[config.mk]
export PLATFORM = asap7
export DESIGN_NAME = bldc_commutator
export DESIGN_NICKNAME = d
export VERILOG_FILES = /design/src/rtl/bldc_commutator.sv
export SDC_FILE = /design/constraint.sdc
export NUM_CORES = 1
export LEC_CHECK = 0
export BUFFER_PORTS_ARGS = -buffer_cell BUFx4_ASAP7_75t_R
export CAP_MARGIN = 20
export CORE_MARGIN = 1
export CORE_UTILIZATION = 60
export CORNER = BC
export DETAILED_ROUTE_END_ITERATION = 8
export GPL_ROUTABILITY_DRIVEN = 0
export PLACE_DENSITY = 0.83
export SLEW_MARGIN = 20
export SYNTH_ARGS = -nofsm -noshare
export SYNTH_HDL_FRONTEND = slang
export SYNTH_SLANG_ARGS = --single-unit
export TNS_END_PERCENT = 50
[constraint.sdc]
# times in ps, capacitances in fF
create_clock -name clk -period 1057 [get_ports clk]
set_clock_uncertainty 15 [all_clocks]
set_input_delay 158.55 -clock clk [delete_from_list [all_inputs] [get_ports clk]]
set_output_delay 158.55 -clock clk [all_outputs]
set_load 5 [all_outputs]
[src/rtl/bldc_commutator.sv]
// Six-step BLDC commutator: Hall synchroniser/debounce, RUN/BRAKE/FAULT sequencing,
// PWM chopping, dead-time gated outputs, rotor position tracking and latched faults.
module bldc_commutator #(
  parameter int unsigned DEBOUNCE = 4,
  parameter int unsigned DT_W     = 8,
  parameter int unsigned STALL_W  = 24,
  parameter int unsigned POS_W    = 16
) (
  input  logic               clk,
  input  logic               rst_n,
  input  logic               enable,
  input  logic               f_r,
  input  logic               brak,
  input  logic               i_limit,
  input  logic               pwm,
  input  logic [2:0]         hall,
  input  logic [DT_W-1:0]    dead_time,
  input  logic [STALL_W-1:0] stall_limit,
  input  logic               fault_clr,
  output logic [2:0]         hi,
  output logic [2:0]         lo,
  output logic               fault,
  output logic [1:0]         fault_code,
  output logic               step,
  output logic [POS_W-1:0]   position
);

  localparam int unsigned     DB_W   = 8;
  localparam logic [DB_W-1:0] DB_LIM = DB_W'(DEBOUNCE - 1);

  localparam logic [1:0] FC_NONE  = 2'd0;
  localparam logic [1:0] FC_INV   = 2'd1;
  localparam logic [1:0] FC_STALL = 2'd2;
  localparam logic [1:0] FC_SKIP  = 2'd3;

  typedef enum logic [1:0] {
    ST_IDLE  = 2'd0,
    ST_RUN   = 2'd1,
    ST_BRAKE = 2'd2,
    ST_FAULT = 2'd3
  } state_e;

  function automatic logic code_valid(input logic [2:0] c);
    return (c != 3'b000) && (c != 3'b111);
  endfunction

  function automatic logic [2:0] code_next(input logic [2:0] c);
    logic [2:0] n;
    case (c)
      3'b100:  n = 3'b110;
      3'b110:  n = 3'b010;
      3'b010:  n = 3'b011;
      3'b011:  n = 3'b001;
      3'b001:  n = 3'b101;
      3'b101:  n = 3'b100;
      default: n = 3'b000;
    endcase
    return n;
  endfunction

  function automatic logic [2:0] code_prev(input logic [2:0] c);
    logic [2:0] p;
    case (c)
      3'b100:  p = 3'b101;
      3'b110:  p = 3'b100;
      3'b010:  p = 3'b110;
      3'b011:  p = 3'b010;
      3'b001:  p = 3'b011;
      3'b101:  p = 3'b001;
      default: p = 3'b000;
    endcase
    return p;
  endfunction

  // Returns {hi[A:C], lo[A:C]} for a Hall code and rotation direction.
  function automatic logic [5:0] comm_target(input logic [2:0] c, input logic fwd);
    logic [5:0] t;
    case (c)
      3'b100:  t = fwd ? 6'b100_001 : 6'b001_100;
      3'b110:  t = fwd ? 6'b010_001 : 6'b001_010;
      3'b010:  t = fwd ? 6'b010_100 : 6'b100_010;
      3'b011:  t = fwd ? 6'b001_100 : 6'b100_001;
      3'b001:  t = fwd ? 6'b001_010 : 6'b010_001;
      3'b101:  t = fwd ? 6'b100_010 : 6'b010_100;
      default: t = 6'b000_000;
    endcase
    return t;
  endfunction

  logic [2:0]         s1_q, s2_q, hf_q, hf_d;
  logic [DB_W-1:0]    db_cnt_q, db_cnt_d;
  logic               hf_stable, hf_ld, hf_settled;
  logic               valid_chg, ev_fwd, ev_bwd, ev_skip, ev_inv;
  state_e             state_q, state_d;
  logic               fault_q, fault_d;
  logic [1:0]         code_q, code_d;
  logic               step_q;
  logic [POS_W-1:0]   pos_q, pos_d;
  logic [STALL_W-1:0] stall_cnt_q, stall_cnt_d;
  logic               stall_hit;
  logic [5:0]         tgt_c, tgt_q;
  logic [5:0]         out_q, out_d;
  logic [DT_W-1:0]    dt_cnt_q, dt_cnt_d;

  // Debounce: counts clocks s2 has held its current value (saturating).
  always_comb begin
    db_cnt_d = db_cnt_q;
    if (s1_q != s2_q) begin
      db_cnt_d = DB_W'(1);
    end else if (db_cnt_q != '1) begin
      db_cnt_d = db_cnt_q + DB_W'(1);
    end
  end

  assign hf_stable  = (s1_q == s2_q) && (db_cnt_q >= DB_LIM);
  assign hf_ld      = hf_stable && (s2_q != hf_q);
  // Filtered code confirmed and no change pending; gates the IDLE invalid-Hall check
  // so the post-reset 000 is not mistaken for a sensor fault.
  assign hf_settled = hf_stable && (s2_q == hf_q);
  assign hf_d       = hf_ld ? s2_q : hf_q;

  assign valid_chg = hf_ld && code_valid(hf_q) && code_valid(s2_q);
  assign ev_fwd    = valid_chg && (s2_q == code_next(hf_q));
  assign ev_bwd    = valid_chg && (s2_q == code_prev(hf_q));
  assign ev_skip   = valid_chg && !ev_fwd && !ev_bwd;
  assign ev_inv    = hf_ld && !code_valid(s2_q);

  assign pos_d = ev_fwd ? pos_q + POS_W'(1) :
                 ev_bwd ? pos_q - POS_W'(1) : pos_q;

  assign stall_cnt_d = ((state_q == ST_RUN) && !valid_chg) ? stall_cnt_q + STALL_W'(1)
                                                           : '0;
  assign stall_hit   = (state_q == ST_RUN) && (stall_limit != '0) &&
                       (stall_cnt_q == stall_limit);

  // Sequencing FSM: next state and fault latch.
  always_comb begin
    state_d = state_q;
    fault_d = fault_q;
    code_d  = code_q;
    unique case (state_q)
      ST_IDLE: begin
        if (enable) begin
          if (code_valid(hf_q)) begin
            state_d = ST_RUN;
          end else if (hf_settled) begin
            state_d = ST_FAULT;
            fault_d = 1'b1;
            code_d  = FC_INV;
          end
        end
      end
      ST_RUN, ST_BRAKE: begin
        if (ev_inv) begin
          state_d = ST_FAULT;
          fault_d = 1'b1;
          code_d  = FC_INV;
        end else if (ev_skip) begin
          state_d = ST_FAULT;
          fault_d = 1'b1;
          code_d  = FC_SKIP;
        end else if (stall_hit) begin
          state_d = ST_FAULT;
          fault_d = 1'b1;
          code_d  = FC_STALL;
        end else if (!enable) begin
          state_d = ST_IDLE;
        end else if ((state_q == ST_RUN) && brak) begin
          state_d = ST_BRAKE;
        end else if ((state_q == ST_BRAKE) && !brak) begin
          state_d = ST_RUN;
        end
      end
      ST_FAULT: begin
        if (fault_clr) begin
          state_d = ST_IDLE;
          fault_d = 1'b0;
          code_d  = FC_NONE;
        end
      end
      default: state_d = ST_IDLE;
    endcase
  end

  // Gate target follows the state being entered so off-transitions are never late.
  always_comb begin
    tgt_c = '0;
    unique case (state_d)
      ST_RUN:   tgt_c = comm_target(hf_q, f_r);
      ST_BRAKE: tgt_c = 6'b000_111;
      default:  tgt_c = '0;
    endcase
    tgt_c[5:3] = tgt_c[5:3] & {3{pwm}};
    if (i_limit || !enable) begin
      tgt_c = '0;
    end
  end

  // Dead time: turn-offs immediate, turn-ons wait for a stable target.
  always_comb begin
    dt_cnt_d = dt_cnt_q;
    out_d    = out_q;
    if (tgt_c != tgt_q) begin
      dt_cnt_d = DT_W'(1);
      out_d    = (dead_time == '0) ? tgt_c : (out_q & tgt_c);
    end else if (dt_cnt_q >= dead_time) begin
      out_d = tgt_c;
    end else begin
      dt_cnt_d = dt_cnt_q + DT_W'(1);
      out_d    = out_q & tgt_c;
    end
  end

  always_ff @(posedge clk) begin
    if (!rst_n) begin
      s1_q        <= '0;
      s2_q        <= '0;
      hf_q        <= '0;
      db_cnt_q    <= '0;
      state_q     <= ST_IDLE;
      fault_q     <= 1'b0;
      code_q      <= FC_NONE;
      step_q      <= 1'b0;
      pos_q       <= '0;
      stall_cnt_q <= '0;
      tgt_q       <= '0;
      out_q       <= '0;
      dt_cnt_q    <= '0;
    end else begin
      s1_q        <= hall;
      s2_q        <= s1_q;
      hf_q        <= hf_d;
      db_cnt_q    <= db_cnt_d;
      state_q     <= state_d;
      fault_q     <= fault_d;
      code_q      <= code_d;
      step_q      <= valid_chg;
      pos_q       <= pos_d;
      stall_cnt_q <= stall_cnt_d;
      tgt_q       <= tgt_c;
      out_q       <= out_d;
      dt_cnt_q    <= dt_cnt_d;
    end
  end

  assign hi         = out_q[5:3];
  assign lo         = out_q[2:0];
  assign fault      = fault_q;
  assign fault_code = code_q;
  assign step       = step_q;
  assign position   = pos_q;

endmodule

---- After elaboration in Yosys (flattened, before gate mapping) ----
Cells that the tools add are included.
storage, ports and cells
  logic and storage cells ................. 136
  latch bits .............................. 0
  bits in writable memories ............... 0
  bits of input ports ..................... 43
  flip-flop bits (word level) ............. 83
  memories kept ........................... 0
  bits in read-only memories .............. 0
  output and inout bits ................... 26
cells by class
  divide/modulo/power cells ............... 0
  magnitude comparators ................... 2
  multiplexer cells ....................... 47
  reduce and logical (&&, ||, !) cells .... 36
  equality and inequality tests ........... 28
  $mul .................................... 0
  bitwise gates (word level) .............. 3
  shifts and indexed selects .............. 0
  add/sub/neg operators ................... 5
operator list
  cell                                                 count
  two-way mux 6 bit                                    8
  case mux 3 bit (6 select lines)                      2
  case mux 6 bit (6 select lines)                      1
  two-way mux 2 bit                                    17
  two-way mux 16 bit                                   2
  adder 24 x 1 -> 24 bit, second input constant        1
  == test 24 bit                                       1
  nonzero test 24 bit                                  1
  logical AND 1 bit                                    17
  adder 16 x 1 -> 16 bit, second input constant        1
  adder 8 x 1 -> 8 bit, second input constant          2
  subtractor 16 x 1 -> 16 bit, second input constant   1
  == test 3 bit                                        4
  case mux 2 bit (3 select lines)                      2
  case mux 6 bit (2 select lines)                      1
  two-way mux 1 bit                                    11
  two-way mux 5 bit                                    2
  inequality test 2 bit, second input constant         5
  == test 3 bit, second input constant                 3
  >= comparator 8 x 2 -> 1 bit, second input constant  1
  >= comparator 8 bit                                  1
  zero test 8 bit                                      1
  inequality test 8 bit, second input constant         1
  bitwise AND 6 bit                                    1
  other kinds (19)                                     34

---- Longest topological paths before layout ----
Gate-level depths: netlist of the first run.
  depth after elaboration ................. 19
  mapped depth ............................ 17
  mapped depth without buffers ............ 14

---- Worst setup path before layout of the first run ----
Ideal clock, no wire load.
  path type ............................... input to register
  start ................................... in stall_limit[9]
  end ..................................... reg out_q[0]
  data required time ...................... 1030.0 ps
  cell stages on the path ................. 11
  path buffers ............................ 0
  arrival time ............................ 427.4 ps
  slack ................................... 602.6 ps
  library setup time ...................... 12.0 ps
  cells stage by stage .................... XNOR2x2 > OR4x1 > OR4x1 > OR4x1 > AND3x1 > AO21x1 > AND3x1 > OR4x1 > OA211x2 > AOI211x1 > AOI21x1
between the ends
  longest elaborated chain between the ends .. 13
  elaborated cells between the ends (all ways) .. 18
  classes of those cells .................. eq/ne: 4; mux: 9; bitwise: 2; reduce/logical: 3
ends and longest elaborated chain
  item                                                            RTL line  text
  from (decl)                                                     18        input logic [STALL_W-1:0] stall_limit,
  nonzero test 24 bit                                             133       assign stall_hit = (state_q == ST_RUN) && (stall_limit != '0) &&
  logical AND 1 bit                                               133
  logical AND 1 bit (*)                                           133
  two-way mux 2 bit (*)                                           162       end else if (stall_hit) begin
  two-way mux 2 bit (*)                                           158       end else if (ev_skip) begin
  two-way mux 2 bit (*)                                           154       if (ev_inv) begin
  case mux 2 bit (3 select lines) (*)                             141       unique case (state_q)
  == test 2 bit / == test 2 x 1 -> 1 bit (equally long branches)  188       unique case (state_d)
  case mux 6 bit (2 select lines) (*)                             188
  bitwise AND 3 bit / two-way mux 6 bit (equally long branches)   193, 194
  two-way mux 6 bit (*)                                           194       if (i_limit || !enable) begin
  inequality test 6 bit, or another cell as far along             203       if (tgt_c != tgt_q) begin
  two-way mux 6 bit (*)                                           203
  to (signal assigned)                                            241       out_q <= out_d;
  to (decl)                                                       102       logic [5:0] out_q, out_d;
Mark *: on every way between the ends. The rest lies on a longest branch, timed or not.
A chain may end at the register's enable or synchronous reset.

---- Worst setup path after layout of the first run ----
  start ................................... reg hf_q[0]
  end ..................................... reg pos_q[14], in the netlist position[14]
between the ends
  longest elaborated chain between the ends .. 6
  elaborated cells between the ends (all ways) .. 21
  classes of those cells .................. eq/ne: 10; mux: 3; reduce/logical: 8
ends and longest elaborated chain
  item                                                        RTL line  text
  from (decl)                                                 90        logic [2:0] s1_q, s2_q, hf_q, hf_d;
  from (signal assigned)                                      218       hf_q <= '0;
  from (signal assigned)                                      232       hf_q <= hf_d;
  branches (longest 6 deep; another with two-way mux 16 bit)  n/a
  to (signal assigned)                                        238       pos_q <= pos_d;
  to (decl)                                                   98        logic [POS_W-1:0] pos_q, pos_d;
Parallel ways; which one is timed is not known.

==> flow_summary.json, run 1 <==
{
  "ant_nets": 0,
  "post-layout-total-power_w": 0.0002258,
  "yosysWarnings": 1,
  "chipHeight_um": 13.21,
  "synth_comb_area_leader": "simple AND/OR/NAND/NOR gates",
  "final_cell_mix": "DFFHQNx1, BUFx4, INVx1",
  "compound_cell_area_share_of_the_yosys_netlist_pct": 14.64,
  "timing.critical_path.cells": "XOR2x2 -> OR3x1 -> AND5x1 -> OA21x2 -> INVx1 -> FAx1 -> AND2x2 -> AND5x1 -> OA21x2 -> AND5x1 -> INVx1 -> AO21x1 -> XNOR2x2 -> AND2x2",
  "final_common_cell": "DFFHQNx1",
  "synth_fa_ha_area_share_pct": 1.141,
  "fin_setup_tns_ps": 0,
  "fin_crit_ps": 500.1,
  "port_buffers": 68,
  "finalHoldViolCount": 0,
  "die_x_um": 13.21,
  "maxCapViolations": 0,
  "crit_path_end_kind": "flop",
  "path_common_cell": "AND5x1",
  "insertedDiodeCount": 0,
  "critical_path.max_fanout": 23,
  "post-place-ws_ps": 561.9,
  "via_per_inst": 7.119,
  "dp_hpwl_mm": 1.052,
  "dr.pass1.iters": 4,
  "setup_violations": 0,
  "irDropWorstVdd_mv": 1.734,
  "floorplan.die_area_um2": 174.4,
  "post_synthesis_simple_gate_area_fraction_pct": 34.44,
  "drt_wl_total_mm": 1.363,
  "via_count_of_the_first_global_routing_pass": 5040,
  "synthesized_area_per_cell_um2": 0.1242,
  "critical_path.slowest_cell": "DFFHQNx1",
  "numCtsBuffers": 9,
  "rrSetupSlack_ps": 557,
  "grt_overflow_total": 0,
  "slew_viol_final": 0,
  "worstPathRequired_ps": 1083,
  "run_status": "finished clean",
  "tritoncts_num_sinks": 83,
  "ys_seq_area_share_pct": 32.11,
  "clk_pin_slew_worst_paths_ps": 21,
  "hold_buffers": 0,
  "cts_max_level": 3,
  "ys_types": 34,
  "dr_total_vias": 5332,
  "cts_tree": "done",
  "cellLeakagePower_nw": 58.39,
  "synthToLayoutAreaGrowth_pct": 12.69,
  "clkLatencyLatePin_ps": 49,
  "startpoint_type": "flop",
  "clk_root_buffer_cell": "BUFx4",
  "core.rowCount": 41,
  "synthesized_netlist_cell_count": 607,
  "post_synthesis_cell_area_um2": 75.36,
  "rsz0062_at_grt": "no",
  "floorplan.initialDensity_pct": 60.91,
  "gr-usage-all-layers_pct": 9.608,
  "post_synth_xor_area_fraction_pct": 11.49,
  "setup.worst_path.class": "reg -> reg",
  "post_cts_resize_count": 0,
  "ys_dominant_reg_cell": "DFFHQNx1",
  "post_drt_wl_per_cell_um": 1.820,
  "layout.nets": 706,
  "arrival_time_of_data_at_the_critical_path_endpoint_ps": 526,
  "power-per-cell-area_nw_per_um2": 2659,
  "filler_cell_count": 649,
  "fin_hold_ws_ps": 21.17,
  "synth-seq-cells": 83,
  "critical-path-max-stage-delay_ps": 69,
  "clock_path_buffers": 2,
  "worstHoldPathType": "reg -> reg",
  "total_nets_after_synthesis": 651,
  "worst-slew-pin-transition_ps": 133.8,
  "post-cts-setup-buffers": 0,
  "grt_start_max_net_pins": 39,
  "ios": 69,
  "drc": 0,
  "max_slew_margin_pct": 58.20,
  "floorplan.core_area_um2": 123.7,
  "synth-async-reset-ratio_pct": 0,
  "max_freq_mhz": 1999,
  "final_layout_size_suffix_gt1_share_pct": 35.23,
  "wire_length_of_the_first_global_routing_pass_mm": 2.251,
  "setup_ws_post_layout_ps": 556.9,
  "drt_iter0_markers": 112,
  "layout_worst_path_cycle_share_pct": 47.32
}
[stage by stage]
stage                     util (%)  cell area [µm²]  std cells
after floorplan                  -            75.36        607
after global placement       67.02            82.93        733
after detailed placement     67.02            82.93        733
after CTS                    68.63            84.93        749
after global routing         68.63            84.93        749
final                        68.63            84.93        749
[worst paths after layout]
path              startpoint            to  cells after the start
setup / recovery     hf_q[0]  position[14]                     14
hold / removal      out_q[2]      out_q[2]                      1
setup reg to reg     hf_q[0]  position[14]                     14
hold reg to reg     out_q[2]      out_q[2]                      1
[worst max-delay path, delay by kind of cell (launching register included)]
| family | cells | cell delay (ps) |
|---|---|---|
| buffers and inverters | 2 | 62 |
| adders and majority gates | 1 | 60 |
| DFF | 1 | 69 |
| xor gates and xnor gates | 2 | 60 |
| AOI/OAI and AO/OA | 3 | 65 |
| and+or+nand+nor | 6 | 156 |
[logic make-up after synthesis]
family | Yosys count
AOI/OAI and AO/OA | 99
xor gates and xnor gates | 54
adders and majority gates | 6
buffers and inverters | 90
DFF | 83
and+or+nand+nor | 275
[flip-flops by register name, summed over array words and instances (netlist names)]
name,count
stall_cnt_q,24
position,16
db_cnt_q,8
dt_cnt_q,8
out_q,6
tgt_q,6
hf_q,3
s1_q,3
s2_q,3
fault_code,2
state_q,2
fault,1
step,1
[routing by layer]
layer	routed length [µm]	global-route usage (%)	vias up
M2	517	21.26	2794
M6	0	0	0
M4	99	2.576	58
M3	688	19.20	266
M7	0	0	-
M5	57	4.007	0
M1	-	-	2214
[power breakdown]
group           total, W  switching (W)  internal, W
clock          0.0000801      0.0000471    0.0000330
sequential      0.000121     0.00000223     0.000119
combinational  0.0000247      0.0000106    0.0000140
total           0.000226      0.0000600     0.000166
[cell usage after synthesis, drive strengths merged, types with 15 or more instances]
master  number  share of area [%]
AND2        41                4.8
AND3        51                5.9
AND4        18                2.4
AO21        29                3.4
BUF         24                2.3
DFFHQN      83                 32
INV         66                3.8
NAND2       46                5.3
NOR2        15                1.7
OA21        17                2.3
OR2         17                2.0
OR3         34                3.9
OR4         25                3.4
XNOR2       43                9.2
[cell type report]
class                   count  area, µm²  area share [%]
clock buffers              11      1.268           1.494
clock inverters             5     0.7290          0.8584
inverters                  66      2.887           3.399
multi-input cells         434      46.51           54.76
flip-flops and latches     83      24.20           28.50
well taps                  82      2.391           2.815
repair buffers             68      6.940           8.172
No activity file was read; power rests on OpenSTA's default activity.
==> run 2, diff against run 1 <==
--- a/config.mk
+++ b/config.mk
@@ -8,11 +8,11 @@
 export BUFFER_PORTS_ARGS = -buffer_cell BUFx4_ASAP7_75t_R
 export CAP_MARGIN = 20
 export CORE_MARGIN = 1
-export CORE_UTILIZATION = 60
+export CORE_UTILIZATION = 54
 export CORNER = BC
 export DETAILED_ROUTE_END_ITERATION = 8
 export GPL_ROUTABILITY_DRIVEN = 0
-export PLACE_DENSITY = 0.83
+export PLACE_DENSITY = 0.79
 export SLEW_MARGIN = 20
 export SYNTH_ARGS = -nofsm -noshare
 export SYNTH_HDL_FRONTEND = slang
==> constraint.sdc (replaced) <==
# times in ps, capacitances in fF
create_clock -name clk -period 420 [get_ports clk]
set_clock_uncertainty 15 [all_clocks]
set_input_delay 63 -clock clk [delete_from_list [all_inputs] [get_ports clk]]
set_output_delay 63 -clock clk [all_outputs]
set_load 5 [all_outputs]
==> run 2 against run 1 <==
Die area is 9.4% higher; combinational power increased to 2.6 times the previous value; highest routed layer unchanged; clock-buffer cell count increased by 1; sequential share of layout area fell by 0.71 points; critical path depth is 3 lower; cell area up 2.6%; routed wire length increased by 0.88%; global-route usage decreased by 0.67 points; non-clock buffer count grew 14; sequential power increased to 2.5 times the previous value; via count up 4.2%; maximum frequency rose by 25%.
==> flow_summary.json, run 2 (synthesis gave the netlist of run 1 again) <==
{
  "final_common_cell": "DFFHQNx1",
  "post_cts_resize_count": 0,
  "cts_tree": "done",
  "gr-usage-all-layers_pct": 8.943,
  "critical_path.slowest_cell": "DFFHQNx1",
  "tritoncts_num_sinks": 83,
  "max_slew_margin_pct": 60.37,
  "slew_viol_final": 0,
  "worst-slew-pin-transition_ps": 126.8,
  "wire_length_of_the_first_global_routing_pass_mm": 2.292,
  "grt_overflow_total": 0,
  "post_drt_wl_per_cell_um": 1.793,
  "layout_cells_excl_fill": 767,
  "dr.pass1.iters": 4,
  "final_layout_size_suffix_gt1_share_pct": 37.15,
  "post-layout-total-power_w": 0.0006390,
  "drt_iter0_markers": 189,
  "ios": 69,
  "path_common_cell": "OR3x1",
  "critical_path.max_fanout": 5,
  "floorplan.initialDensity_pct": 55.14,
  "via_per_inst": 7.243,
  "multiInputGateArea_um2": 46.70,
  "die_x_um": 13.81,
  "arrival_time_of_data_at_the_critical_path_endpoint_ps": 426,
  "run_status": "finished clean",
  "numCtsBuffers": 9,
  "power-per-cell-area_nw_per_um2": 7336,
  "final_cell_mix": "DFFHQNx1, BUFx4, INVx1",
  "regArea_um2": 24.20,
  "grt_start_max_net_pins": 39,
  "synthToLayoutAreaGrowth_pct": 15.57,
  "clock_path_buffers": 2,
  "max_freq_mhz": 2505,
  "post-route-cell-area_um2": 87.10,
  "startpoint_type": "flop",
  "post-cts-setup-buffers": 0,
  "place.detailed.instances": 751,
  "layout.nets": 720,
  "floorplan.die_area_um2": 190.8,
  "core.rowCount": 43,
  "crit_family": "simple AND/OR/NAND/NOR gates",
  "timing.critical_path.cells": "OR5x1 -> OR5x1 -> OR2x2 -> OR4x1 -> OR3x1 -> OR3x1 -> OR4x1 -> OR3x1 -> OR2x2 -> XOR2x2 -> AND2x4",
  "cts_max_level": 3,
  "port_buffers": 68,
  "worstHoldPathType": "in -> reg",
  "fin_hold_ws_ps": 14.24,
  "setup.worst_path.class": "reg -> reg",
  "via_count_of_the_first_global_routing_pass": 5189,
  "drt_wl_total_mm": 1.375,
  "dpl_cell_area_um2": 84.49,
  "chipHeight_um": 13.81,
  "maxCapViolations": 0,
  "layout_worst_path_cycle_share_pct": 95.03,
  "insertedDiodeCount": 0,
  "largest_register_ff_count": 24,
  "top_register": "stall_cnt_q",
  "ant_nets": 0,
  "floorplan.core_area_um2": 136.7,
  "dp_hpwl_mm": 1.070,
  "clk_root_buffer_cell": "BUFx4",
  "filler_cell_count": 707,
  "clk_pin_slew_worst_paths_ps": 21,
  "fin_crit_ps": 399.1,
  "dr_total_vias": 5555,
  "fin_setup_tns_ps": 0,
  "critical-path-max-stage-delay_ps": 49,
  "irDropWorstVdd_mv": 2.850,
  "cellLeakagePower_nw": 61.47,
  "crit_buf_inv": 0,
  "drc": 0,
  "hold_buffers": 0,
  "rsz0062_at_grt": "no",
  "clkLatencyLatePin_ps": 49,
  "setup_violations": 0,
  "crit_path_end_kind": "flop",
  "finalHoldViolCount": 0,
  "worstPathRequired_ps": 447
}
run 2: cell types whose count changed in the layout (fill, tap and decap cells not counted):
| cell | change |
|---|---|
| INVx1 | -2 |
| AND5x1 | -1 |
| BUFx3 | +14 |
| INVx5 | +2 |
| AND3x1 | -1 |
| BUFx24 | +3 |
| INVx6 | -2 |
| INVx2 | +2 |
| CKINVDCx5p33 | -1 |
| BUFx12 | -1 |
| AND3x2 | +1 |
| BUFx4f | -1 |
| AND5x2 | +1 |
run 2: path summary, 6_finish.rpt:
check	slack (ps)	end	cells after the start	start
max	21	stall_cnt_q[23]	11	stall_cnt_q[3]
min	14	s1_q[0]	2	hall[0]
max reg2reg	21	stall_cnt_q[23]	11	stall_cnt_q[3]
min reg2reg	21	s2_q[1]	1	s1_q[1]
run 2: metrics by stage:
| stage | util (%) | worst slack (ps) |
|---|---|---|
| floorplan | - | 4.637 |
| global placement | 61.82 | 25.88 |
| detailed placement | 61.82 | 20.70 |
| CTS | 63.73 | 22.19 |
| global route | 63.73 | 11.98 |
| finish | 63.73 | 20.86 |
run 2: layout make-up:
cell class / count / area share (%)
multi-input cells: 434 / 53.62
flip-flops and latches: 83 / 27.79
repair buffers: 82 / 9.374
inverters: 66 / 3.348
well taps: 86 / 2.879
clock buffers: 12 / 2.561
clock inverters: 4 / 0.4352
run 2: power breakdown:
part / leakage (nW) / switching, W / internal (W) / total (W)
clock: 2.35 / 0.000118 / 0.000153 / 0.000271
sequential: 13.6 / 0.00000472 / 0.000299 / 0.000304
combinational: 45.5 / 0.0000282 / 0.0000362 / 0.0000644
run 2: layer usage:
| metal | vias up | wire length [µm] | GRT usage (%) |
|---|---|---|---|
| M4 | 64 | 110 | 2.061 |
| M1 | 2242 | - | - |
| M5 | 0 | 68 | 3.850 |
| M7 | - | 0 | 0 |
| M6 | 0 | 0 | 0 |
| M3 | 300 | 655 | 17.25 |
| M2 | 2949 | 541 | 20.60 |
==> run 3, diff against run 2 <==
--- a/config.mk
+++ b/config.mk
@@ -5,10 +5,11 @@
 export SDC_FILE = /design/constraint.sdc
 export NUM_CORES = 1
 export LEC_CHECK = 0
+export ABC_AREA = 1
 export BUFFER_PORTS_ARGS = -buffer_cell BUFx4_ASAP7_75t_R
 export CAP_MARGIN = 20
 export CORE_MARGIN = 1
-export CORE_UTILIZATION = 54
+export CORE_UTILIZATION = 55
 export CORNER = BC
 export DETAILED_ROUTE_END_ITERATION = 8
 export GPL_ROUTABILITY_DRIVEN = 0
==> run 3 against run 2 <==
Via count up 15%; synthesized cell count up 33%; combinational power up 53%; sequential share of layout area down 5.2 points; area after synthesis up 27%; largest cell class unchanged; largest power group unchanged.
==> flow_summary.json, run 3 <==
{
  "run_status": "finished clean",
  "clk_pin_slew_worst_paths_ps": 19,
  "min_delay_worst_endpoint": "s1_q[2]",
  "max_slew_margin_pct": 67.85,
  "setup.worst_path.class": "reg -> reg",
  "via_per_inst": 6.560,
  "ys_seq_area_share_pct": 25.22,
  "slew_viol_final": 0,
  "ys_types": 39,
  "floorplan.initialDensity_pct": 56.20,
  "synthesized_area_per_cell_um2": 0.1188,
  "grt_start_max_net_pins": 26,
  "wire_length_of_the_first_global_routing_pass_mm": 2.725,
  "post-cts-setup-buffers": 0,
  "drt_wl_total_mm": 1.626,
  "grt_overflow_total": 0,
  "synth.largest_area_cell": "DFFHQNx1",
  "setup_violations": 0,
  "max_freq_mhz": 2539,
  "via_count_of_the_first_global_routing_pass": 6134,
  "layout_worst_path_cycle_share_pct": 93.78,
  "post-place-ws_ps": 24.34,
  "highest_utilization_routing_layer_at_the_global_route_stage": "M2",
  "ios": 69,
  "layout_cells_excl_fill": 972,
  "largest_register_ff_count": 24,
  "worst-slew-pin-transition_ps": 102.9,
  "tritoncts_num_sinks": 83,
  "total_nets_after_synthesis": 852,
  "rrSetupSlack_ps": 26,
  "synthesized_netlist_cell_count": 808,
  "post_synthesis_cell_area_um2": 95.97,
  "irDropWorstVdd_mv": 2.290,
  "fin_setup_tns_ps": 0,
  "ys_dominant_reg_cell": "DFFHQNx1",
  "multiInputGateArea_um2": 64.39,
  "startpoint_type": "flop",
  "final_layout_size_suffix_gt1_share_pct": 30.82,
  "power-per-cell-area_nw_per_um2": 6333,
  "hp-start": "hall[2]",
  "maxCapViolations": 0,
  "synthToLayoutAreaGrowth_pct": 11.52,
  "yosysWarnings": 1,
  "rsz0062_at_grt": "no",
  "place.detailed.instances": 957,
  "synthTopCellsByArea": "DFFHQNx1, XOR2x2, NAND2x1",
  "setup_ws_post_layout_ps": 26.11,
  "finalHoldViolCount": 0,
  "regToRegStartpoint": "hf_q[1]",
  "grt_m4_use_pct": 2.164,
  "top_register": "stall_cnt_q",
  "cts_tree": "done",
  "drt_iter0_markers": 108,
  "dp_hpwl_mm": 1.326,
  "fin_hold_ws_ps": 15.51,
  "port_buffers": 68,
  "filler_cell_count": 932,
  "dr_total_vias": 6376,
  "synth-async-reset-ratio_pct": 0,
  "final_cell_mix": "INVx1, NAND2x1, NOR2x1",
  "numCtsBuffers": 9,
  "dr.pass1.iters": 4,
  "cellLeakagePower_nw": 74.08,
  "die_x_um": 15.21,
  "worst_hold_path.num_cells": 2,
  "clkLatencyLatePin_ps": 48,
  "core.rowCount": 48,
  "worstPathRequired_ps": 446,
  "layout.nets": 916,
  "clock_path_buffers": 2,
  "crit_path_end_kind": "flop",
  "post_synth_most_frequent_cells": "INVx1, NAND2x1, NOR2x1",
  "m2_usage_pct": 19.44,
  "post_cts_resize_count": 0,
  "synth-seq-cells": 83,
  "insertedDiodeCount": 0,
  "worstHoldPathType": "in -> reg",
  "hold_buffers": 0,
  "clk_root_buffer_cell": "BUFx4",
  "grt_m3_usage_pct": 19.42,
  "worstRegToRegCells": 15,
  "proportion_of_netlist_area_held_by_the_largest_area_contributor_pct": 25.22,
  "drc": 0,
  "yosysMostFrequentCell": "INVx1",
  "arrival_time_of_data_at_the_critical_path_endpoint_ps": 420,
  "cts_max_level": 3,
  "final_common_cell": "INVx1",
  "ant_nets": 0,
  "fin_crit_ps": 393.9,
  "gr-usage-all-layers_pct": 9.002,
  "regArea_um2": 24.20,
  "r2r-end": "position[13]",
  "chipHeight_um": 15.21,
  "critical_path.max_fanout": 10,
  "floorplan.die_area_um2": 231.3,
  "floorplan.core_area_um2": 170.8,
  "post_drt_wl_per_cell_um": 1.673
}
[run 3: cell count changes after synthesis, sizes merged, moves of 33 or more]
| cell | previous run | this run |
|---|---|---|
| INV | 66 | 126 |
| NAND2 | 46 | 105 |
| NOR2 | 15 | 94 |
| OA21 | 17 | 54 |
| OR3 | 34 | 1 |
| XOR2 | 11 | 57 |
[run 3: power breakdown]
group	switching (W)	internal [W]	total, W
Combinational	0.0000541	0.0000445	0.0000987
Clock	0.000105	0.000168	0.000273
Sequential	0.00000501	0.000301	0.000306
[run 3: worst max path at each step]
stage,from,to,slack (ps),depth (start not counted)
2_1_floorplan,hf_q[2],position[8],62,15
3_3_place_gp,hf_q[1],position[13],31,15
3_5_place_dp,hf_q[1],position[13],24,15
4_1_cts,hf_q[1],position[13],26,15
5_1_grt,hf_q[1],position[13],8,15
6_report,hf_q[1],position[13],26,15
[run 3: per-layer routing]
layer / vias to the layer above / part of all wire, % / wire length [µm]
M5: 0 / 2.5 / 40
M2: 3424 / 39 / 630
M3: 197 / 52 / 848
M7: - / 0 / 0
M4: 44 / 6.5 / 105
M1: 2711 / - / -
M6: 0 / 0 / 0
[run 3: through the flow]
stage                     utilization, %  area (µm²)  power [W]
after floorplan                        -       95.97  0.0003893
after global placement             61.14       104.4  0.0004165
after detailed placement           61.14       104.4  0.0004168
after CTS                          62.67       107.0  0.0006812
after global routing               62.67       107.0  0.0006931
final                              62.67       107.0  0.0006777
[run 3: layout make-up]
class                   instances  area share [%]
clock buffers                  15           2.439
flip-flops and latches         83           22.62
repair buffers                 74           6.975
inverters                     126           5.191
multi-input cells             578           60.16
well taps                      96           2.616
[run 3: cell families (layout without fill, tap and decap cells)]
logic type | Yosys count | count (layout) | synth area share, %
buffers and inverters | 147 | 215 | 7.688
XOR/XNOR | 71 | 71 | 11.91
AO/OA/AOI/OAI | 183 | 183 | 20.91
adder cells (fa/ha/maj) | 1 | 1 | 0.2127
AND/OR/NAND/NOR | 323 | 323 | 34.06
flip-flops | 83 | 83 | 25.22
[run 3: critical path, cell delays in order, from the launching register on]
cell      delay (ps)
DFFHQNx1          68
INVx1             36
AO21x1            25
NAND2x1           17
NAND2x1           16
NOR3x1            19
BUFx3             28
NAND3x1           19
NAND2x1           16
NAND2x1           18
NOR2x1            22
NAND3x1           22
AOI21x1           15
NOR2x1            12
XNOR2x1           16
OA21x2            17
